<file path="src/rtl/ball_engine.sv">
// Pong ball: serve hold, per-frame motion with edge bounces, and one-cycle raster of the ball square.
// Optional BALL_HIT_FLASH_EN: ball flashes white for 7 frames after each bounce.
module ball_engine #(
   parameter int         HDISP        = 640,
   parameter int         VDISP        = 480,
   parameter int         BALL_SIZE    = 8,
   parameter int         SPEED        = 2,
   parameter int         SERVE_FRAMES = 60,
   parameter logic [7:0] BALL_COLOR   = 8'h3F
) (
   input  logic        clk,
   input  logic        rst,
   input  logic [11:0] hcount,
   input  logic [10:0] vcount,
   input  logic        pause,
   input  logic        serve,
   output logic        drawBall,
   output logic [2:0]  red,
   output logic [2:0]  green,
   output logic [1:0]  blue,
   output logic [11:0] ball_x,
   output logic [10:0] ball_y,
   output logic [7:0]  bounce_count
);

   localparam int          CW         = (SERVE_FRAMES < 2) ? 1 : $clog2(SERVE_FRAMES);
   localparam logic [CW-1:0] SERVE_LAST = CW'(SERVE_FRAMES - 1);
   localparam logic [12:0] X_LIM      = 13'(HDISP);
   localparam logic [11:0] Y_LIM      = 12'(VDISP);
   localparam logic [12:0] X_REACH    = 13'(BALL_SIZE + SPEED);
   localparam logic [11:0] Y_REACH    = 12'(BALL_SIZE + SPEED);
   localparam logic [12:0] X_SIZE     = 13'(BALL_SIZE);
   localparam logic [11:0] Y_SIZE     = 12'(BALL_SIZE);
   localparam logic [11:0] X_SPD      = 12'(SPEED);
   localparam logic [10:0] Y_SPD      = 11'(SPEED);
   localparam logic [11:0] X_MAX      = 12'(HDISP - BALL_SIZE);
   localparam logic [10:0] Y_MAX      = 11'(VDISP - BALL_SIZE);
   localparam logic [11:0] X_CTR      = 12'((HDISP - BALL_SIZE) / 2);
   localparam logic [10:0] Y_CTR      = 11'((VDISP - BALL_SIZE) / 2);

   typedef enum logic [0:0] {S_SERVE = 1'b0, S_PLAY = 1'b1} state_t;

   state_t        state_q, state_d;
   logic [CW-1:0] serve_cnt_q, serve_cnt_d;
   logic [11:0]   ball_x_q, ball_x_d;
   logic [10:0]   ball_y_q, ball_y_d;
   logic          dx_q, dx_d, dy_q, dy_d;
   logic [7:0]    bounce_q, bounce_d;
   logic          draw_q, draw_d;
   logic [7:0]    color_q, color_d;
   logic          frame_tick_s, move_s, x_bounce_s, y_bounce_s, hit_s;
   logic [12:0]   x_far_s, x_end_s;
   logic [11:0]   y_far_s, y_end_s;
   logic [7:0]    ball_color_s;
`ifdef BALL_HIT_FLASH_EN
   logic [2:0]    flash_q, flash_d;
`endif

   assign frame_tick_s = (hcount == 12'd0) && (vcount == 11'(VDISP));
   assign move_s       = frame_tick_s && (state_q == S_PLAY) && !pause;
   assign x_far_s      = {1'b0, ball_x_q} + X_REACH;
   assign y_far_s      = {1'b0, ball_y_q} + Y_REACH;
   assign x_end_s      = {1'b0, ball_x_q} + X_SIZE;
   assign y_end_s      = {1'b0, ball_y_q} + Y_SIZE;

   // State register and all datapath flops
   always_ff @(posedge clk) begin
      if (rst) begin
         state_q     <= S_SERVE;
         serve_cnt_q <= '0;
         ball_x_q    <= X_CTR;
         ball_y_q    <= Y_CTR;
         dx_q        <= 1'b1;
         dy_q        <= 1'b1;
         bounce_q    <= 8'd0;
         draw_q      <= 1'b0;
         color_q     <= 8'h00;
`ifdef BALL_HIT_FLASH_EN
         flash_q     <= 3'd0;
`endif
      end else begin
         state_q     <= state_d;
         serve_cnt_q <= serve_cnt_d;
         ball_x_q    <= ball_x_d;
         ball_y_q    <= ball_y_d;
         dx_q        <= dx_d;
         dy_q        <= dy_d;
         bounce_q    <= bounce_d;
         draw_q      <= draw_d;
         color_q     <= color_d;
`ifdef BALL_HIT_FLASH_EN
         flash_q     <= flash_d;
`endif
      end
   end

   // Next-state: serve pulse always wins; the last serve tick hands over to play without moving
   always_comb begin
      state_d = state_q;
      if (serve) begin
         state_d = S_SERVE;
      end else if (frame_tick_s && (state_q == S_SERVE) && (serve_cnt_q == SERVE_LAST)) begin
         state_d = S_PLAY;
      end else begin
         state_d = state_q;
      end
   end

   // Motion, bounce detection and serve counting
   always_comb begin
      serve_cnt_d = serve_cnt_q;
      ball_x_d    = ball_x_q;
      ball_y_d    = ball_y_q;
      dx_d        = dx_q;
      dy_d        = dy_q;
      x_bounce_s  = 1'b0;
      y_bounce_s  = 1'b0;
      case (state_q)
         S_SERVE: begin
            if (frame_tick_s) begin
               serve_cnt_d = (serve_cnt_q == SERVE_LAST) ? '0 : serve_cnt_q + CW'(1);
            end else begin
               serve_cnt_d = serve_cnt_q;
            end
         end
         S_PLAY: begin
            if (move_s) begin
               if (dx_q) begin
                  if (x_far_s >= X_LIM) begin
                     ball_x_d = X_MAX; dx_d = 1'b0; x_bounce_s = 1'b1;
                  end else begin
                     ball_x_d = ball_x_q + X_SPD;
                  end
               end else if (ball_x_q <= X_SPD) begin
                  ball_x_d = 12'd0; dx_d = 1'b1; x_bounce_s = 1'b1;
               end else begin
                  ball_x_d = ball_x_q - X_SPD;
               end
               if (dy_q) begin
                  if (y_far_s >= Y_LIM) begin
                     ball_y_d = Y_MAX; dy_d = 1'b0; y_bounce_s = 1'b1;
                  end else begin
                     ball_y_d = ball_y_q + Y_SPD;
                  end
               end else if (ball_y_q <= Y_SPD) begin
                  ball_y_d = 11'd0; dy_d = 1'b1; y_bounce_s = 1'b1;
               end else begin
                  ball_y_d = ball_y_q - Y_SPD;
               end
            end else begin
               ball_x_d = ball_x_q;
            end
         end
         default: begin
            serve_cnt_d = '0;
         end
      endcase
      if (serve) begin
         serve_cnt_d = '0;
         ball_x_d    = X_CTR;
         ball_y_d    = Y_CTR;
         dx_d        = 1'b1;
         dy_d        = 1'b1;
         x_bounce_s  = 1'b0;
         y_bounce_s  = 1'b0;
      end else begin
         serve_cnt_d = serve_cnt_d;
      end
      bounce_d = (x_bounce_s || y_bounce_s) ? bounce_q + 8'd1 : bounce_q;
   end

`ifdef BALL_HIT_FLASH_EN
   // Flash counter: reloads on a bounce tick, otherwise counts frames down to zero
   always_comb begin
      if (serve) begin
         flash_d = 3'd0;
      end else if (x_bounce_s || y_bounce_s) begin
         flash_d = 3'd7;
      end else if (frame_tick_s && (flash_q != 3'd0)) begin
         flash_d = flash_q - 3'd1;
      end else begin
         flash_d = flash_q;
      end
   end
   assign ball_color_s = (flash_q != 3'd0) ? 8'hFF : BALL_COLOR;
`else
   assign ball_color_s = BALL_COLOR;
`endif

   // Output logic: raster hit against the current position, registered next cycle
   always_comb begin
      hit_s   = (hcount >= ball_x_q) && ({1'b0, hcount} < x_end_s) &&
                (vcount >= ball_y_q) && ({1'b0, vcount} < y_end_s);
      draw_d  = hit_s;
      color_d = hit_s ? ball_color_s : 8'h00;
   end

   assign drawBall     = draw_q;
   assign red          = color_q[2:0];
   assign green        = color_q[5:3];
   assign blue         = color_q[7:6];
   assign ball_x       = ball_x_q;
   assign ball_y       = ball_y_q;
   assign bounce_count = bounce_q;

endmodule

</file>
<file path="config.mk">
export PLATFORM = asap7
export DESIGN_NAME = ball_engine
export DESIGN_NICKNAME = d
export VERILOG_FILES = /design/src/rtl/ball_engine.sv
export SDC_FILE = /design/constraint.sdc
export NUM_CORES = 1
export LEC_CHECK = 0
export BUFFER_PORTS_ARGS = -buffer_cell BUFx2_ASAP7_75t_R
export CAP_MARGIN = 25
export CORE_UTILIZATION = 52
export CORNER = BC
export CTS_BUF_LIST = BUFx4_ASAP7_75t_R BUFx8_ASAP7_75t_R BUFx16f_ASAP7_75t_R
export CTS_CLUSTER_SIZE = 40
export DETAILED_ROUTE_END_ITERATION = 7
export PLACE_DENSITY = 0.79
export SLEW_MARGIN = 15
export SYNTH_ARGS = -nofsm -noshare
export SYNTH_HDL_FRONTEND = slang
export SYNTH_SLANG_ARGS = --single-unit
</file>
<file path="constraint.sdc">
# times in ps, capacitances in fF
create_clock -name clk -period 273 [get_ports clk]
set_clock_uncertainty 5 [all_clocks]
set_input_delay 0 -clock clk [delete_from_list [all_inputs] [get_ports clk]]
set_output_delay 0 -clock clk [all_outputs]
set_load 10 [all_outputs]
</file>
<file path="asap7_excerpts/config.mk">
# Some lines of asap7/config.mk
# The design's config.mk overrides what is set with ?=.
export DONT_USE_CELLS          = *x1p*_ASAP7* *xp*_ASAP7*
export DONT_USE_CELLS          += SDF* ICG*
export IO_PLACER_H             ?= M4
export IO_PLACER_V             ?= M5
export MIN_ROUTING_LAYER       ?= M2
export MIN_CLK_ROUTING_LAYER   ?= M4
export MAX_ROUTING_LAYER       ?= M7
</file>
<file path="asap7_excerpts/tech.lef">
# Some lines of asap7/lef/asap7_tech_1x_201209.lef
LAYER M1
  TYPE ROUTING ;
  DIRECTION VERTICAL ;
  PITCH 0.036 ;
  WIDTH 0.018 ;
END M1
LAYER M2
  TYPE ROUTING ;
  DIRECTION HORIZONTAL ;
  WIDTH 0.018 ;
  PITCH 0.045 0.036 ;
END M2
LAYER M3
  TYPE ROUTING ;
  DIRECTION VERTICAL ;
  PITCH 0.036 ;
  WIDTH 0.018 ;
END M3
LAYER M4
  TYPE ROUTING ;
  DIRECTION HORIZONTAL ;
  PITCH 0.048 ;
  WIDTH 0.024 ;
END M4
LAYER M5
  TYPE ROUTING ;
  DIRECTION VERTICAL ;
  PITCH 0.048 ;
  WIDTH 0.024 ;
END M5
LAYER M6
  TYPE ROUTING ;
  DIRECTION HORIZONTAL ;
  PITCH 0.064 ;
  WIDTH 0.032 ;
END M6
LAYER M7
  TYPE ROUTING ;
  DIRECTION VERTICAL ;
  PITCH 0.064 ;
  WIDTH 0.032 ;
  TYPE ROUTING ;
  DIRECTION VERTICAL ;
END M7
# Some lines of asap7/lef/asap7sc7p5t_28_R_1x_220121a.lef
SITE asap7sc7p5t
  CLASS CORE ;
  SIZE 0.054 BY 0.270 ;
END asap7sc7p5t
</file>
<file path="asap7_excerpts/setRC.tcl">
# Some lines of asap7/setRC.tcl
# kohm/um and fF/um, for estimates until the routed wires are extracted.
set_layer_rc -layer M2 -resistance 4.62311E-02 -capacitance 1.84542E-01
set_layer_rc -layer M3 -resistance 3.63251E-02 -capacitance 1.53955E-01
set_layer_rc -layer M4 -resistance 2.03083E-02 -capacitance 1.89434E-01
set_layer_rc -layer M5 -resistance 1.93005E-02 -capacitance 1.71593E-01
set_layer_rc -layer M6 -resistance 1.18619E-02 -capacitance 1.76146E-01
set_layer_rc -layer M7 -resistance 1.25311E-02 -capacitance 1.47030E-01
set_wire_rc -signal -resistance 3.23151E-02 -capacitance 1.73323E-01
set_wire_rc -clock -resistance 5.13971E-02 -capacitance 1.44549E-01
</file>
<file path="asap7_excerpts/cells.lib">
/* Excerpt of the cell library that the flow read, with its values unchanged. Cells: for some kinds
   of gate, the type with the most instances after synthesis of the first run. Some cells of the
   worst setup path after synthesis of the first run are included. Delay tables are given for some
   arcs of that path, cut to the rows and columns near its slews and loads. Where several tables fit
   an arc's edges, the slowest sets its delay; tables that set no delay on this path are left out.
   The other tables are samples, cut to their first index points. All files have the units and
   conditions of the first. Everything else is left out. */
/* asap7/lib/NLDM/asap7sc7p5t_AO_RVT_FF_nldm_211120.lib.gz */
library (asap7sc7p5t_AO_RVT_FF_nldm_211120) {
  delay_model : table_lookup;
  capacitive_load_unit (1,ff);
  leakage_power_unit : "1pW";
  time_unit : "1ps";
  voltage_unit : "1V";
  input_threshold_pct_fall : 50;
  input_threshold_pct_rise : 50;
  nom_temperature : 0;
  nom_voltage : 0.77;
  output_threshold_pct_fall : 50;
  output_threshold_pct_rise : 50;
  slew_lower_threshold_pct_fall : 10;
  slew_lower_threshold_pct_rise : 10;
  slew_upper_threshold_pct_fall : 90;
  slew_upper_threshold_pct_rise : 90;
  operating_conditions (PVT_0P77V_0C) {
    process : 1;
    temperature : 0;
    voltage : 0.77;
  }
  power_lut_template (power_template_7x7_x1) {
    variable_1 : input_transition_time;
    variable_2 : total_output_net_capacitance;
  }
  cell (AO21x1_ASAP7_75t_R) {
    area : 0.08748;
    leakage_power () {
      value : 82.0151;
    }
    pin (Y) {
      direction : output;
      function : "(A1 * A2) + (B)";
      internal_power () {
        related_pin : "B";
        when : "(!A1 * !A2)";
        rise_power (power_template_7x7_x1) {
          index_1 ("5, 10");
          index_2 ("0.72, 1.44");
          values ( \
            "0.124563, 0.130423", \
            "0.118582, 0.123404" \
          );
        }
      }
    }
    pin (A1) {
      direction : input;
      capacitance : 0.620008;
    }
    pin (A2) {
      direction : input;
      capacitance : 0.634173;
    }
    pin (B) {
      direction : input;
      capacitance : 0.634463;
    }
  }
}
/* asap7/lib/NLDM/asap7sc7p5t_INVBUF_RVT_FF_nldm_220122.lib.gz */
library (asap7sc7p5t_INVBUF_RVT_FF_nldm_211120) {
  lu_table_template (delay_template_7x7_x1) {
    variable_1 : input_net_transition;
    variable_2 : total_output_net_capacitance;
  }
  cell (BUFx2_ASAP7_75t_R) {
    area : 0.0729;
    leakage_power () {
      value : 86.9786;
    }
    pin (Y) {
      direction : output;
      function : "A";
    }
    pin (A) {
      direction : input;
      capacitance : 0.577042;
    }
  }
  cell (BUFx3_ASAP7_75t_R) {
    area : 0.08748;
    pin (Y) {
      direction : output;
      function : "A";
      timing () {
        related_pin : "A";
        timing_sense : positive_unate;
        timing_type : combinational;
        cell_fall (delay_template_7x7_x1) {
          index_1 ("10, 20");
          index_2 ("2.88, 5.76, 11.52");
          values ( \
            "15.4008, 18.1104, 22.91", \
            "18.4813, 21.196, 26.0084" \
          );
        }
      }
    }
    pin (A) {
      direction : input;
      capacitance : 0.693513;
    }
  }
  cell (INVx1_ASAP7_75t_R) {
    area : 0.04374;
    leakage_power () {
      value : 32.6162;
    }
    pin (Y) {
      direction : output;
      function : "!A";
    }
    pin (A) {
      direction : input;
      capacitance : 0.683716;
    }
  }
}
/* asap7/lib/NLDM/asap7sc7p5t_OA_RVT_FF_nldm_211120.lib.gz */
library (asap7sc7p5t_OA_RVT_FF_nldm_211120) {
  lu_table_template (delay_template_7x7_x1) {
    variable_1 : input_net_transition;
    variable_2 : total_output_net_capacitance;
  }
  cell (OA22x2_ASAP7_75t_R) {
    area : 0.1458;
    pin (Y) {
      direction : output;
      function : "(A1 * B1) + (A1 * B2) + (A2 * B1) + (A2 * B2)";
      timing () {
        related_pin : "B1";
        timing_sense : positive_unate;
        timing_type : combinational;
        when : "(A1 * A2 * !B2)";
        cell_fall (delay_template_7x7_x1) {
          index_1 ("5, 10, 20, 40");
          index_2 ("1.44, 2.88");
          values ( \
            "18.8804, 21.3939", \
            "20.0223, 22.5386", \
            "22.3769, 24.8718", \
            "26.3555, 28.9164" \
          );
        }
      }
    }
    pin (A1) {
      direction : input;
      capacitance : 0.610814;
    }
    pin (A2) {
      direction : input;
      capacitance : 0.649591;
    }
    pin (B1) {
      direction : input;
      capacitance : 0.563203;
    }
    pin (B2) {
      direction : input;
      capacitance : 0.618206;
    }
  }
}
/* asap7/lib/NLDM/asap7sc7p5t_SIMPLE_RVT_FF_nldm_211120.lib.gz */
library (asap7sc7p5t_SIMPLE_RVT_FF_nldm_250407) {
  lu_table_template (delay_template_7x7) {
    variable_1 : input_net_transition;
    variable_2 : total_output_net_capacitance;
  }
  cell (AND3x1_ASAP7_75t_R) {
    area : 0.08748;
    pin (Y) {
      direction : output;
      function : "(A * B * C)";
      timing () {
        related_pin : "C";
        timing_sense : positive_unate;
        timing_type : combinational;
        cell_rise (delay_template_7x7) {
          index_1 ("10, 20, 40");
          index_2 ("2.88, 5.76");
          values ( \
            "24.8589, 32.8505", \
            "26.0782, 34.0846", \
            "27.9541, 36.0842" \
          );
        }
      }
    }
    pin (A) {
      direction : input;
      capacitance : 0.653322;
    }
    pin (B) {
      direction : input;
      capacitance : 0.612447;
    }
    pin (C) {
      direction : input;
      capacitance : 0.645417;
    }
  }
  cell (NAND2x1_ASAP7_75t_R) {
    area : 0.08748;
    pin (Y) {
      direction : output;
      function : "(!A) + (!B)";
      timing () {
        related_pin : "A";
        timing_sense : negative_unate;
        timing_type : combinational;
        cell_fall (delay_template_7x7) {
          index_1 ("20, 40");
          index_2 ("1.44, 2.88, 5.76");
          values ( \
            "9.55224, 12.9468, 19.0134", \
            "11.3913, 15.4823, 22.4075" \
          );
        }
      }
    }
    pin (A) {
      direction : input;
      capacitance : 1.07898;
    }
    pin (B) {
      direction : input;
      capacitance : 1.08055;
    }
  }
  cell (OR3x1_ASAP7_75t_R) {
    area : 0.08748;
    cell_leakage_power : 72.8067;
    leakage_power () {
      value : 72.8067;
    }
    pin (Y) {
      direction : output;
      function : "(A) + (B) + (C)";
    }
    pin (A) {
      direction : input;
      capacitance : 0.653695;
    }
    pin (B) {
      direction : input;
      capacitance : 0.613187;
    }
    pin (C) {
      direction : input;
      capacitance : 0.646268;
    }
  }
  cell (OR5x1_ASAP7_75t_R) {
    area : 0.11664;
    pin (Y) {
      direction : output;
      function : "(A) + (B) + (C) + (D) + (E)";
      timing () {
        related_pin : "D";
        timing_sense : positive_unate;
        timing_type : combinational;
        cell_fall (delay_template_7x7) {
          index_1 ("5, 10");
          index_2 ("0.72, 1.44");
          values ( \
            "31.0154, 34.1902", \
            "31.9488, 35.1254" \
          );
        }
      }
    }
    pin (A) {
      direction : input;
      capacitance : 0.56734;
    }
    pin (B) {
      direction : input;
      capacitance : 0.522478;
    }
    pin (C) {
      direction : input;
      capacitance : 0.520474;
    }
    pin (D) {
      direction : input;
      capacitance : 0.52088;
    }
    pin (E) {
      direction : input;
      capacitance : 0.561649;
    }
  }
}
/* asap7/lib/NLDM/asap7sc7p5t_SEQ_RVT_FF_nldm_220123.lib */
library (asap7sc7p5t_SEQ_RVT_FF_nldm_220123) {
  lu_table_template (delay_template_7x7) {
    variable_1 : input_net_transition;
    variable_2 : total_output_net_capacitance;
  }
  power_lut_template (passive_power_template_7x1) {
    variable_1 : input_transition_time;
  }
  cell (DFFHQNx1_ASAP7_75t_R) {
    area : 0.2916;
    leakage_power () {
      value : 150.698;
    }
    pin (QN) {
      direction : output;
      function : "IQN";
      timing () {
        related_pin : "CLK";
        timing_sense : non_unate;
        timing_type : rising_edge;
        cell_rise (delay_template_7x7) {
          index_1 ("5, 10");
          index_2 ("0.72, 1.44");
          values ( \
            "33.7549, 37.0862", \
            "35.3278, 38.6193" \
          );
        }
      }
    }
    pin (CLK) {
      direction : input;
      capacitance : 0.52201;
      internal_power () {
        when : "(!D * !QN)";
        fall_power (passive_power_template_7x1) {
          index_1 ("5, 10");
          values ( \
            "0.729938, 0.724046" \
          );
        }
      }
    }
    pin (D) {
      direction : input;
      capacitance : 0.62135;
    }
    ff (IQN,IQNN) {
      clocked_on : "CLK";
      next_state : "!D";
    }
  }
}
</file>
## Word-level counts from Yosys, hierarchy flattened

Index checks and enable logic that the tools add are counted.

- Bits in registers: 49
- Output and inout bits: 40

- Bitwise logic cells: 1
- Mux-type cells: 24
- Reduce and logical (&&, ||, !) cells: 14
- Add/subtract/negate cells: 10
- Eq/ne operators: 2
- Magnitude comparators: 8

Operator list:

| cell | number |
|---|---|
| $mux W12 | 3 |
| $mux W11 | 3 |
| $add A12 B4 Y13 const B | 2 |
| $add A11 B4 Y12 const B | 2 |
| $mux W1 | 16 |
| $ge A13 B10 Y1 const B | 1 |
| $lt A12 B13 Y1 | 1 |
| $add A12 B2 Y12 const B | 1 |
| $ge A12 B12 Y1 | 1 |
| $ge A12 B9 Y1 const B | 1 |
| $le A12 B2 Y1 const B | 1 |
| $logic_not A12 Y1 | 1 |
| $lt A11 B12 Y1 | 1 |
| $mux W6 | 2 |
| $sub A12 B2 Y12 const B | 1 |
| $add A11 B2 Y11 const B | 1 |
| $eq A11 B9 Y1 const B | 1 |
| $ge A11 B11 Y1 | 1 |
| $le A11 B2 Y1 const B | 1 |
| $sub A11 B2 Y11 const B | 1 |
| $add A8 B1 Y8 const B | 1 |
| $logic_and A1 B1 Y1 | 8 |
| $add A6 B1 Y6 const B | 1 |
| $eq A6 B6 Y1 const B | 1 |
| other kinds (5) | 6 |

## Logic depth before layout (Yosys ltp)

Gate-level depths: netlist of the first run.

- Depth in word-level cells: 8
- Gate-level depth with buffers: 11
- Gate-level depth less buffers: 8

## Worst setup path before layout of the first run

Ideal clock, no wire load.

- Kind: register to register
- Start point: register ball_y_q[4], in the netlist ball_y[4]
- End point: register bounce_q[7], in the netlist bounce_count[7]
- Period minus slack after synthesis: 277.7 ps
- Library setup time: 14.9 ps
- Cell stages (with the launch flop): 12
- Path buffers: 3
- Path slack: -4.7 ps
- Arrival: 257.7 ps
- Cells stage by stage: DFFHQNx1 -> BUFx3 -> AND3x1 -> NAND2x1 -> OA21x2 -> BUFx2 -> OA22x2 -> OR5x1 -> BUFx3 -> OR4x1 -> XNOR2x1 -> AND2x4

- Cells in the longest elaborated chain, start to end: 8
- Elaborated cells between the ends (all ways): 10

Ends and longest elaborated chain:

| item | RTL line | RTL |
|---|---|---|
| start: declaration | 46 | `logic [10:0] ball_y_q, ball_y_d;` |
| start signal: assignment | 85 | `ball_y_q <= ball_y_d;` |
| $add A11 B4 Y12 | 62 | `assign y_far_s = {1'b0, ball_y_q} + Y_REACH;` |
| $ge A12 B9 Y1 | 140 | `if (y_far_s >= Y_LIM) begin` |
| $mux W1 | 140 |  |
| $mux W1 (*) | 139 | `if (dy_q) begin` |
| $mux W1 (*) | 127 | `if (move_s) begin` |
| $mux W1 (*) | 118 | `case (state_q)` |
| $mux W1 (*) | 158 | `if (serve) begin` |
| $logic_or A1 B1 Y1 (*) | 169 | `bounce_d = (x_bounce_s \|\| y_bounce_s) ? bounce_q + 8'd1 : bounce_q;` |
| end signal: assignment | 88 | `bounce_q <= bounce_d;` |
| end: declaration | 48 | `logic [7:0] bounce_q, bounce_d;` |

Every way passes the cells marked *; elsewhere a longest branch is shown, timed or not.
A chain may end at the register's enable or synchronous reset.

## Worst setup path after layout of the first run

- Start point: register ball_x_q[4], in the netlist ball_x[4]
- End point: register bounce_q[7], in the netlist bounce_count[7]

- Cells in the longest elaborated chain, start to end: 8
- Elaborated cells between the ends (all ways): 10

Ends and longest elaborated chain:

| item | RTL line | RTL |
|---|---|---|
| start: declaration | 45 | `logic [11:0] ball_x_q, ball_x_d;` |
| start signal: assignment | 84 | `ball_x_q <= ball_x_d;` |
| $add A12 B4 Y13 | 61 | `assign x_far_s = {1'b0, ball_x_q} + X_REACH;` |
| $ge A13 B10 Y1 | 129 | `if (x_far_s >= X_LIM) begin` |
| $mux W1 | 129 |  |
| $mux W1 (*) | 128 | `if (dx_q) begin` |
| $mux W1 (*) | 127 |  |
| $mux W1 (*) | 118 |  |
| $mux W1 (*) | 158 |  |
| $logic_or A1 B1 Y1 (*) | 169 |  |

Marks and branches as above.

## Use of the excerpt's cells after synthesis of the first run

Cells by type:

| library cell | number | total area (sq um) |
|---|---|---|
| INVx1 | 50 | 2.187 |
| AO21x1 | 44 | 3.849 |
| BUFx2 | 43 | 3.135 |
| OR3x1 | 42 | 3.674 |
| DFFHQNx1 | 39 | 11.372 |
| NAND2x1 | 21 | 1.837 |
| AND3x1 | 19 | 1.662 |
| OA22x2 | 4 | 0.583 |
| OR5x1 | 3 | 0.350 |
| BUFx3 | 2 | 0.175 |
| types not in the excerpt (26) | 207 | 23.970 |
| all cells | 474 | 52.794 |

## Slew, load and delay along the worst setup path after synthesis of the first run

Ideal clock, no wire load.

- Kind: register to register
- Launch clock arrival: 0.0 ps

Arcs:

| library cell | arc | edges | input slew (ps) | fanout | load (fF) | arc delay (ps) |
|---|---|---|---|---|---|---|
| DFFHQNx1 | CLK to QN | rise to rise | 0.0 | 1 | 0.69 | 32.1 |
| BUFx3 | A to Y | rise to rise | 12.4 | 10 | 6.27 | 18.8 |
| AND3x1 | C to Y | rise to rise | 15.7 | 4 | 3.92 | 28.4 |
| NAND2x1 | A to Y | rise to fall | 27.8 | 2 | 1.73 | 11.0 |
| OA21x2 | A2 to Y | fall to fall | 13.3 | 1 | 0.58 | 17.8 |
| BUFx2 | A to Y | fall to fall | 6.1 | 10 | 6.64 | 20.8 |
| OA22x2 | B1 to Y | fall to fall | 19.4 | 2 | 1.13 | 21.7 |
| OR5x1 | D to Y | fall to fall | 8.0 | 1 | 0.69 | 31.5 |
| BUFx3 | A to Y | fall to fall | 11.2 | 7 | 5.35 | 18.1 |
| OR4x1 | C to Y | fall to fall | 12.2 | 1 | 1.70 | 30.0 |
| XNOR2x1 | B to Y | fall to rise | 15.2 | 1 | 1.09 | 10.7 |
| AND2x4 | B to Y | rise to rise | 24.3 | 1 | 0.62 | 16.8 |

- Arrival: 257.7 ps
- Data required time: 253.1 ps
- Path slack: -4.7 ps

==> impl_results.md, run 1 <==
* Outcome: complete, no violations
* Most frequent cells after synthesis: INVx1 (50), AO21x1 (44), BUFx2 (43), OR3x1 (42), DFFHQNx1 (39)
* Worst setup SP type: flop
* Die W at 12.08 um
* Fin nets at 579
* Die ar. at 145.8 sq um
* Placed cells at 605
* Final core utilization at 0.6168
* Largest cells by area after synthesis: DFFHQNx1 (22%), AO21x1 (7.3%), OR3x1 (7.0%)
* Layout area overhead at 17.23%
* Pwr dens at 7592 nW/um^2
* Max rail drop VDD at 3229 uV
* CP required at 304 ps
* GRT Util Overall at 0.09853
* Critical path's slowest cell: OR5x1
* Synthesized area at 52.79 sq um
* First-pass GRT wire length at 1951 um
* Sink Count at 39
* Initial core utilization at 0.5262
* Via density at 7.486
* Vias in the first global route at 4238
* Fill count at 548
* Max Fclk at 3822 MHz
* Synthesized flop and latch total at 39
* Core ar. at 100.3 sq um
* Max incr delay on CP at 50 ps
* Setup repair bufs after CTS at 0
* Die height at 12.08 um
* Reg clk slew, reported paths at 19 ps
* Crit path time final at 261.6 ps
* Synth top area share at 0.2154
* ANT cells at 0
* Clock Latency Late Sink at 43 ps
* GR Overflow Total at 0
* Most common cell in the netlist: INVx1
* Largest net degree at the start of global routing at 25
* Post-synth ARST share at 0
* Setup CP Type: flop to flop
* Register area share after synthesis at 0.2154
* Drt wl/cell at 1.928 um
* Worst path top cell family by delay: simple AND/OR/NAND/NOR gates
* Critical path cell sequence: BUFx6f -> AND4x1 -> NAND2x1 -> OA21x2 -> OA22x2 -> OR5x1 -> OR4x1 -> XNOR2x1 -> AND2x4
* Clock Root Buffer: BUFx4
* Worst-path fanout max at 15
* Remaining routing DRC violations at 0
* CP endpoint kind: flop
* TritonCTS clock tree: done
* CTS buffer count at 5
* Initial DRC count at 85
* Hold Vio Cnt, Final at 0
* Routability Congestion at 0.5743
* Final Worst Setup Slack at 11.36 ps
* Pre-antenna DRT Iters at 4
* Worst slew margin at 0.7031
* Synth Area per Inst at 0.1114 sq um
* Vias post-DR at 4694
* Layout cell share with drive strength beyond 1 at 0.4485
* Lkg Pwr at 45.83 nW
* Cells after Synth at 474
* Rows at 37
* Measured slew at the worst slew-check pin at 95.00 ps
* Setup TNS at 0 ps
* Fin cells at 627
* HPWL after detailed placement at 922 um
* Final slew viol count at 0
* WL final at 1209 um
* Longest Clk Path Bufs at 2
* Unrepaired setup endpoints after global routing: false
* Final Cycle Share at 0.9584
* Worst slack at placement at 11.20 ps
* Port Buffers at 62
* Final ANT Viol Nets at 0
* Ys Warns at 1
* Worst hold path type: input pin to flop
* # IOs at 67
* Setup violators final at 0
* Max cap viols at 0
* H-tree Lvls at 2
* Main synth FF type: DFFHQNx1
* WP buf/inv at 1
* Area leader, netlist: DFFHQNx1
* Cell variety after synth at 36
* WP data arrival at 293 ps
-- report_power, final --
part,switching (mW),internal (mW),leakage (nW)
clock network,0.0826,0.111,1.07
registers,0.0000325,0.214,5.94
logic,0.0328,0.0299,38.8
-- cells in the final DEF (no fill, tap or decap), types with 14 or more instances in the layout --
cell type and count:
AND2x2 17, OA211x2 25, INVx1 50, AO21x1 44, DFFHQNx1 39, OA21x2 26, OR3x1 42, BUFx3 35
OR2x2 19, AND3x1 18, BUFx2 76, NAND2x1 21, XNOR2x2 14
-- worst reg2reg max path: stages (launching register included) --
cell      delay (ps)
DFFHQNx1          44
BUFx6f            19
AND4x1            26
NAND2x1           10
OA21x2            19
OA22x2            19
OR5x1             50
OR4x1             36
XNOR2x1           11
AND2x4            15
-- layout make-up --
| class | instances | area (sq um) | share of cell area |
|---|---|---|---|
| Clock buffer | 7 | 1.152 | 0.01861 |
| Timing Repair Buffer | 113 | 8.894 | 0.1437 |
| Tie cell | 4 | 0.1750 | 0.002827 |
| Tap cell | 74 | 2.158 | 0.03486 |
| Inverter | 50 | 2.187 | 0.03534 |
| Clock inverter | 1 | 0.05832 | 0.0009423 |
| Sequential cell | 39 | 11.37 | 0.1837 |
| Multi-Input combinational cell | 339 | 35.90 | 0.5800 |
-- per-layer routing --
metal,track usage,wire [um],part of all wire,vias to the layer above
M5,0.01984,26,0.022,0
M4,0.03107,165,0.14,42
M3,0.1966,574,0.47,343
M7,0,0,0,-
M1,-,-,-,1821
M6,0,0,0,0
M2,0.2321,443,0.37,2488
-- repair_timing --
action / in CTS / in global routing
endpoints found under the hold margin: 18 / 0
resized for setup: 0 / 0
hold buffers: 14 / 0
setup endpoints to repair: 0 / 0
-- final timing paths --
check | startpoint | end | slack, ps | cells past startpoint
hold / removal | serve | serve_cnt_q[5] | 3 | 4
setup / recovery | ball_x[4] | bounce_count[7] | 11 | 9
setup reg to reg | ball_x[4] | bounce_count[7] | 11 | 9
hold reg to reg | state_q | state_q | 34 | 1
-- per-stage QoR --
stage / hold WS [ps] / instance area [sq um] / power (mW)
finish: 3.355 / 61.89 / 0.4699
global route: 4.493 / 61.89 / 0.4791
CTS: 4.139 / 61.89 / 0.4703
detailed placement: 30.81 / 59.66 / 0.2808
global placement: 31.54 / 59.66 / 0.2804
floorplan: 9.752 / 52.97 / 0.2656
-- state kept, by name, summed over array words and instances, names as in the netlist --
name / flops
ball_y: 10
dx_q: 1
serve_cnt_q: 6
color_q: 1
dy_q: 1
ball_x: 11
bounce_count: 8
state_q: 1
-- kinds of logic (layout without fill, tap and decap cells) --
logic type               count (synthesis)  after routing  synth area share
AND/OR/NAND/NOR                        154            154            0.2643
AO/OA/AOI/OAI                          151            151            0.3179
buffers and inverters                   95            171            0.1041
flip-flops                              39             39            0.2154
XOR/XNOR                                22             22           0.06766
adder cells (fa/ha/maj)                 12             12           0.02983
other                                    1              4         0.0008285
Power figures use the tool's default switching activity.
==> run 2, diff against run 1 <==
--- a/config.mk
+++ b/config.mk
@@ -12,6 +12,7 @@
 export CTS_BUF_LIST = BUFx4_ASAP7_75t_R BUFx8_ASAP7_75t_R BUFx16f_ASAP7_75t_R
 export CTS_CLUSTER_SIZE = 40
 export DETAILED_ROUTE_END_ITERATION = 7
+export GPL_TIMING_DRIVEN = 0
 export PLACE_DENSITY = 0.79
 export SLEW_MARGIN = 15
 export SYNTH_ARGS = -nofsm -noshare
==> impl_results.md, run 2 (synthesized netlist as in run 1, its figures left out) <==
* # IOs at 67
* Critical path's slowest cell: DFFHQNx1
* ANT cells at 0
* Setup violators final at 0
* CTS buffer count at 5
* Max cap viols at 0
* Commonest non-fill, non-tap cell in the layout: BUFx2
* Number of flip-flops in the largest register at 11
* Combinational Power Share at 0.154
* WP buf/inv at 2
* Layout cell share with drive strength beyond 1 at 0.4700
* Die W at 12.08 um
* H-tree Lvls at 2
* Rows at 37
* Vias in the first global route at 4297
* Longest Clk Path Bufs at 2
* Port Buffers at 59
* CP endpoint kind: flop
* Register share of total power at 0.506
* Switching Share at 0.2681
* R2R Setup Slk at 4 ps
* Final Worst Setup Slack at 3.572 ps
* Routability Congestion at 0.5836
* First-pass GRT wire length at 2038 um
* Cell internal pwr at 0.3095 mW
* Pwr dens at 6803 nW/um^2
* Initial core utilization at 0.5262
* Final slew viol count at 0
* HPWL after detailed placement at 954.4 um
* Most frequent cells in the layout: BUFx2 (112), INVx1 (49), AO21x1 (44)
* WP data arrival at 301 ps
* Die height at 12.08 um
* Clock Root Buffer: BUFx4
* Layout area overhead at 17.76%
* Max incr delay on CP at 36 ps
* Fill count at 570
* Setup CP Type: flop to flop
* Clock power frac at 0.340
* Die ar. at 145.8 sq um
* Lkg Pwr at 45.53 nW
* WHS at 2.288 ps
* Reg area at 11.39 sq um
* Fin nets at 592
* Via density at 7.473
* Unrepaired setup endpoints after global routing: true
* Worst slew margin at 0.8224
* Max rail drop VDD at 2575 uV
* Final Cycle Share at 0.9869
* CP required at 305 ps
* Worst-path fanout max at 7
* TritonCTS clock tree: done
* Outcome: complete, no violations
* Hold Vio Cnt, Final at 0
* WL final at 1255 um
* Reg clk slew, reported paths at 20 ps
* Pre-antenna DRT Iters at 4
* Worst slack at placement at -8.678 ps
* Remaining routing DRC violations at 0
* Clock Latency Late Sink at 44 ps
* Critical path cell sequence: BUFx3 -> OR3x1 -> OA211x2 -> OA211x2 -> OA22x2 -> OR5x1 -> BUFx3 -> OR4x1 -> XNOR2x1 -> AND2x4
* GRT Util Overall at 0.1034
* GR Overflow Total at 0
* Vias post-DR at 4783
* P_sw at 0.1134 mW
* Max Fclk at 3712 MHz
* Measured slew at the worst slew-check pin at 56.84 ps
* Crit path time final at 269.4 ps
* Drt wl/cell at 1.961 um
* Final ANT Viol Nets at 0
* Initial DRC count at 155
* Worst path top cell family by delay: simple AND/OR/NAND/NOR gates
* Largest net degree at the start of global routing at 13
* Sink Count at 39
* Worst setup SP type: flop
* Worst hold path type: input pin to flop
* Multi-input gate area at 35.98 sq um
* Core ar. at 100.3 sq um
## run 2: cell types whose count changed in the layout (fill, tap and decap cells not counted), sizes merged
cell	previous run	this run
BUF	120	132
INV	51	52
## run 2: power groups by stage
stage               clock network, mW  logic, mW  registers, mW
floorplan                           0     0.0430          0.223
global placement                    0     0.0606          0.223
detailed placement                  0     0.0611          0.223
CTS                             0.143     0.0651          0.214
global route                    0.149     0.0677          0.214
finish                          0.144     0.0653          0.214
## run 2: timing repair
action                                 CTS  global route
setup buffers                            1             8
endpoints found under the hold margin   14             0
gates cloned                             0             0
hold buffers                            14             0
pin swaps                                0             8
setup endpoints to repair                3             4
resized for setup                        5             3
## run 2: per-stage QoR
stage | power, mW | utilization | std cells | setup TNS (ps) | cell area, sq um
after floorplan | 0.2656 | - | 477 | 0 | 52.97
after global placement | 0.2832 | 0.5923 | 610 | -8.230 | 59.43
after detailed placement | 0.2837 | 0.5923 | 610 | -19.74 | 59.43
after CTS | 0.4227 | 0.6126 | 633 | 0 | 61.47
after global routing | 0.4304 | 0.6196 | 640 | -4.055 | 62.17
final | 0.4229 | 0.6196 | 640 | 0 | 62.17
## run 2: per-layer routing
layer	up-vias	wire length (um)	GRT usage
M5	0	23	0.01901
M1	1848	-	-
M4	38	164	0.03269
M7	-	0	0
M2	2529	459	0.2470
M6	0	0	0
M3	368	607	0.2044
## run 2: worst min-delay path, stage by stage
cell	delay (ps)
BUFx2	11
BUFx2	15
OR2x2	20
AO221x1	17
## run 2: cell type report
cell class / instances / area share
inverters: 50 / 0.03541
multi-input cells: 339 / 0.5788
clock buffers: 6 / 0.01102
tie cells: 4 / 0.002814
repair buffers: 82 / 0.09826
clock inverters: 2 / 0.002111
well taps: 74 / 0.03471
plain buffers: 44 / 0.05371
flip-flops and latches: 39 / 0.1832
## run 2: final timing paths
check	startpoint	to	cells past startpoint
hold / removal	serve	ball_y[5]	4
setup / recovery	ball_x[4]	bounce_count[7]	10
setup reg to reg	ball_x[4]	bounce_count[7]	10
hold reg to reg	state_q	state_q	1
==> run 3, diff against run 2 <==
--- a/config.mk
+++ b/config.mk
@@ -5,15 +5,16 @@
 export SDC_FILE = /design/constraint.sdc
 export NUM_CORES = 1
 export LEC_CHECK = 0
+export ABC_AREA = 1
 export BUFFER_PORTS_ARGS = -buffer_cell BUFx2_ASAP7_75t_R
 export CAP_MARGIN = 25
-export CORE_UTILIZATION = 52
+export CORE_UTILIZATION = 59
 export CORNER = BC
 export CTS_BUF_LIST = BUFx4_ASAP7_75t_R BUFx8_ASAP7_75t_R BUFx16f_ASAP7_75t_R
 export CTS_CLUSTER_SIZE = 40
 export DETAILED_ROUTE_END_ITERATION = 7
 export GPL_TIMING_DRIVEN = 0
-export PLACE_DENSITY = 0.79
+export PLACE_DENSITY = 0.94
 export SLEW_MARGIN = 15
 export SYNTH_ARGS = -nofsm -noshare
 export SYNTH_HDL_FRONTEND = slang
==> constraint.sdc (replaced) <==
# times in ps, capacitances in fF
create_clock -name clk -period 274 [get_ports clk]
set_clock_uncertainty 5 [all_clocks]
set_input_delay 0 -clock clk [delete_from_list [all_inputs] [get_ports clk]]
set_output_delay 0 -clock clk [all_outputs]
set_load 10 [all_outputs]
==> impl_results.md, run 3 <==
* FF-to-FF path depth at 12
* Post-synth ARST share at 0
* Critical path's slowest cell: DFFHQNx1
* Final ANT Viol Nets at 0
* H-tree Lvls at 2
* Main synth FF type: DFFHQNx1
* Die W at 12.44 um
* ANT cells at 0
* WP buf/inv at 4
* Max incr delay on CP at 52 ps
* Longest Clk Path Bufs at 2
* Number of flip-flops in the largest register at 11
* Worst hold path type: input pin to flop
* Most frequent cells after synthesis: INVx1 (86), NAND2x1 (82), NOR2x1 (59), AOI21x1 (43), OAI21x1 (41)
* Fin cells at 752
* TritonCTS clock tree: done
* Cell variety after synth at 43
* Max rail drop VDD at 3327 uV
* Most common cell in the netlist: INVx1
* CP dominant cell by count: BUFx2
* Die height at 12.44 um
* Drt wl/cell at 1.725 um
* Pre-antenna DRT Iters at 2
* Layout cell share with drive strength beyond 1 at 0.3343
* Die ar. at 154.8 sq um
* Placed cells at 730
* Layout area overhead at 13.42%
* WP data arrival at 290 ps
* Clock Latency Late Sink at 43 ps
* Worst Hold Launch: vcount[10]
* Lkg Pwr at 50.41 nW
* Final Cycle Share at 0.9419
* Remaining routing DRC violations at 0
* # IOs at 67
* Design Area, Final at 72.94 sq um
* First-pass GRT wire length at 2177 um
* Setup CP Type: flop to flop
* Via density at 6.725
* Vias in the first global route at 4872
* Synthesized flop and latch total at 39
* Unrepaired setup endpoints after global routing: false
* Vias post-DR at 5057
* Setup violators final at 0
* Critical path cell sequence: INVx1 -> NAND2x1 -> NOR2x1 -> XOR2x2 -> XOR2x2 -> AOI21x1 -> NAND2x1 -> BUFx2 -> OAI21x1 -> BUFx2 -> NOR3x1 -> BUFx2
* Worst-path fanout max at 5
* Clock Root Buffer: BUFx4
* Reg-to-Reg Start: ball_x[8]
* Synthesized area at 64.31 sq um
* Most frequent cells in the layout: BUFx2 (95), INVx1 (86), NAND2x1 (82)
* WL final at 1297 um
* CTS buffer count at 5
* GR Overflow Total at 0
* Reg clk slew, reported paths at 18 ps
* Synth Area per Inst at 0.1092 sq um
* Final slew viol count at 0
* Routability Congestion at 0.5877
* Port Buffers at 62
* Initial core utilization at 0.6046
* Setup repair bufs after CTS at 0
* GRT Util Overall at 0.1066
* Measured slew at the worst slew-check pin at 81.44 ps
* Area leader, netlist: DFFHQNx1
* Ys Warns at 1
* CP required at 306 ps
* Setup TNS at 0 ps
* Pwr dens at 5817 nW/um^2
* Initial DRC count at 95
* Reg2reg end: color_q[4]
* Synth top area share at 0.1768
* Placed instance area at 71.18 sq um
* Rows at 38
* Largest cells by area after synthesis: DFFHQNx1 (18%), NAND2x1 (11%), NOR2x1 (8.0%)
* Max Fclk at 3875 MHz
* WHS Endpoint: state_q
* Fin nets at 702
* HPWL after detailed placement at 1087 um
* Crit path time final at 258.1 ps
* CP endpoint kind: flop
* Cts repair resizes at 0
* Worst path top cell family by delay: buffers and inverters
* Outcome: complete, no violations
* Max cap viols at 0
* Core ar. at 106.4 sq um
* Cells after Synth at 589
* Worst slew margin at 0.7455
* Hold Vio Cnt, Final at 0
* Worst setup SP type: flop
* R2R Setup Slk at 16 ps
* Largest net degree at the start of global routing at 14
* Sink Count at 39
* Register area share after synthesis at 0.1768
* Worst Hold Path Cells at 5
* Commonest non-fill, non-tap cell in the layout: BUFx2
==> run 3: logic make-up (layout without fill, tap and decap cells) <==
kind of cell | Yosys count | in the layout | share of synthesized area
other cells | 1 | 4 | 0.0006801
buf+inv | 130 | 214 | 0.1149
simple gates | 226 | 226 | 0.3494
flops | 39 | 39 | 0.1768
compound gates | 156 | 156 | 0.2686
xor+xnor | 31 | 31 | 0.07731
fa+ha+maj | 6 | 6 | 0.01224
==> run 3: metrics by stage <==
stage	util	total power, mW	hold slack (ps)	setup WS, ps
2_1_floorplan	-	0.2764	-10.27	31.52
3_3_place_gp	0.6691	0.2959	4.842	34.04
3_5_place_dp	0.6691	0.2972	4.861	31.23
4_1_cts	0.6857	0.4241	1.118	20.36
5_1_grt	0.6857	0.4334	3.472	5.896
6_report	0.6857	0.4243	2.323	15.92
==> run 3: worst min-delay path, delay by kind of cell <==
family / cells / cell delay [ps]
AOI/OAI and AO/OA: 1 / 16
buffers and inverters: 1 / 13
and+or+nand+nor: 3 / 33
==> run 3: per-layer routing <==
metal / part of all wire / routed length, um / track usage
M7: 0 / 0 / 0
M6: 0 / 0 / 0
M5: 0.026 / 34 / 0.02422
M3: 0.53 / 687 / 0.2338
M4: 0.093 / 121 / 0.02211
M2: 0.35 / 454 / 0.2330
==> run 3: how the worst max path moves through the flow <==
| stage | start | endpoint | slack (ps) | cells after the start |
|---|---|---|---|---|
| 5_1_grt | ball_x[8] | color_q[4] | 6 | 12 |
| 4_1_cts | ball_x[8] | color_q[4] | 20 | 12 |
| 6_report | ball_x[8] | color_q[4] | 16 | 12 |
| 2_1_floorplan | ball_x[8] | color_q[4] | 32 | 10 |
| 3_3_place_gp | ball_x[1] | bounce_count[6] | 34 | 11 |
| 3_5_place_dp | ball_x[1] | bounce_count[6] | 31 | 11 |
==> run 3: repair_timing <==
action,4_1_cts,5_1_grt
setup endpoints to repair,0,0
hold buffers,14,0
endpoints found under the hold margin,13,0
==> run 3: area by class of cell <==
| class | instances | area [sq um] |
|---|---|---|
| multi-input cells | 419 | 45.50 |
| fillers | 517 | 33.43 |
| flip-flops and latches | 39 | 11.37 |
| repair buffers | 76 | 5.540 |
| inverters | 100 | 4.724 |
| plain buffers | 30 | 2.668 |
| well taps | 76 | 2.216 |
| clock buffers | 5 | 0.5103 |
| clock inverters | 3 | 0.2333 |
| tie cells | 4 | 0.1750 |
==> run 3: report_power, final <==
group	internal [mW]	leakage, nW	switching (mW)	total (mW)
registers	0.213	5.94	0.0000355	0.213
logic	0.0319	43.9	0.0477	0.0796
clock network	0.0501	0.544	0.0815	0.132
total	0.295	50.4	0.129	0.424
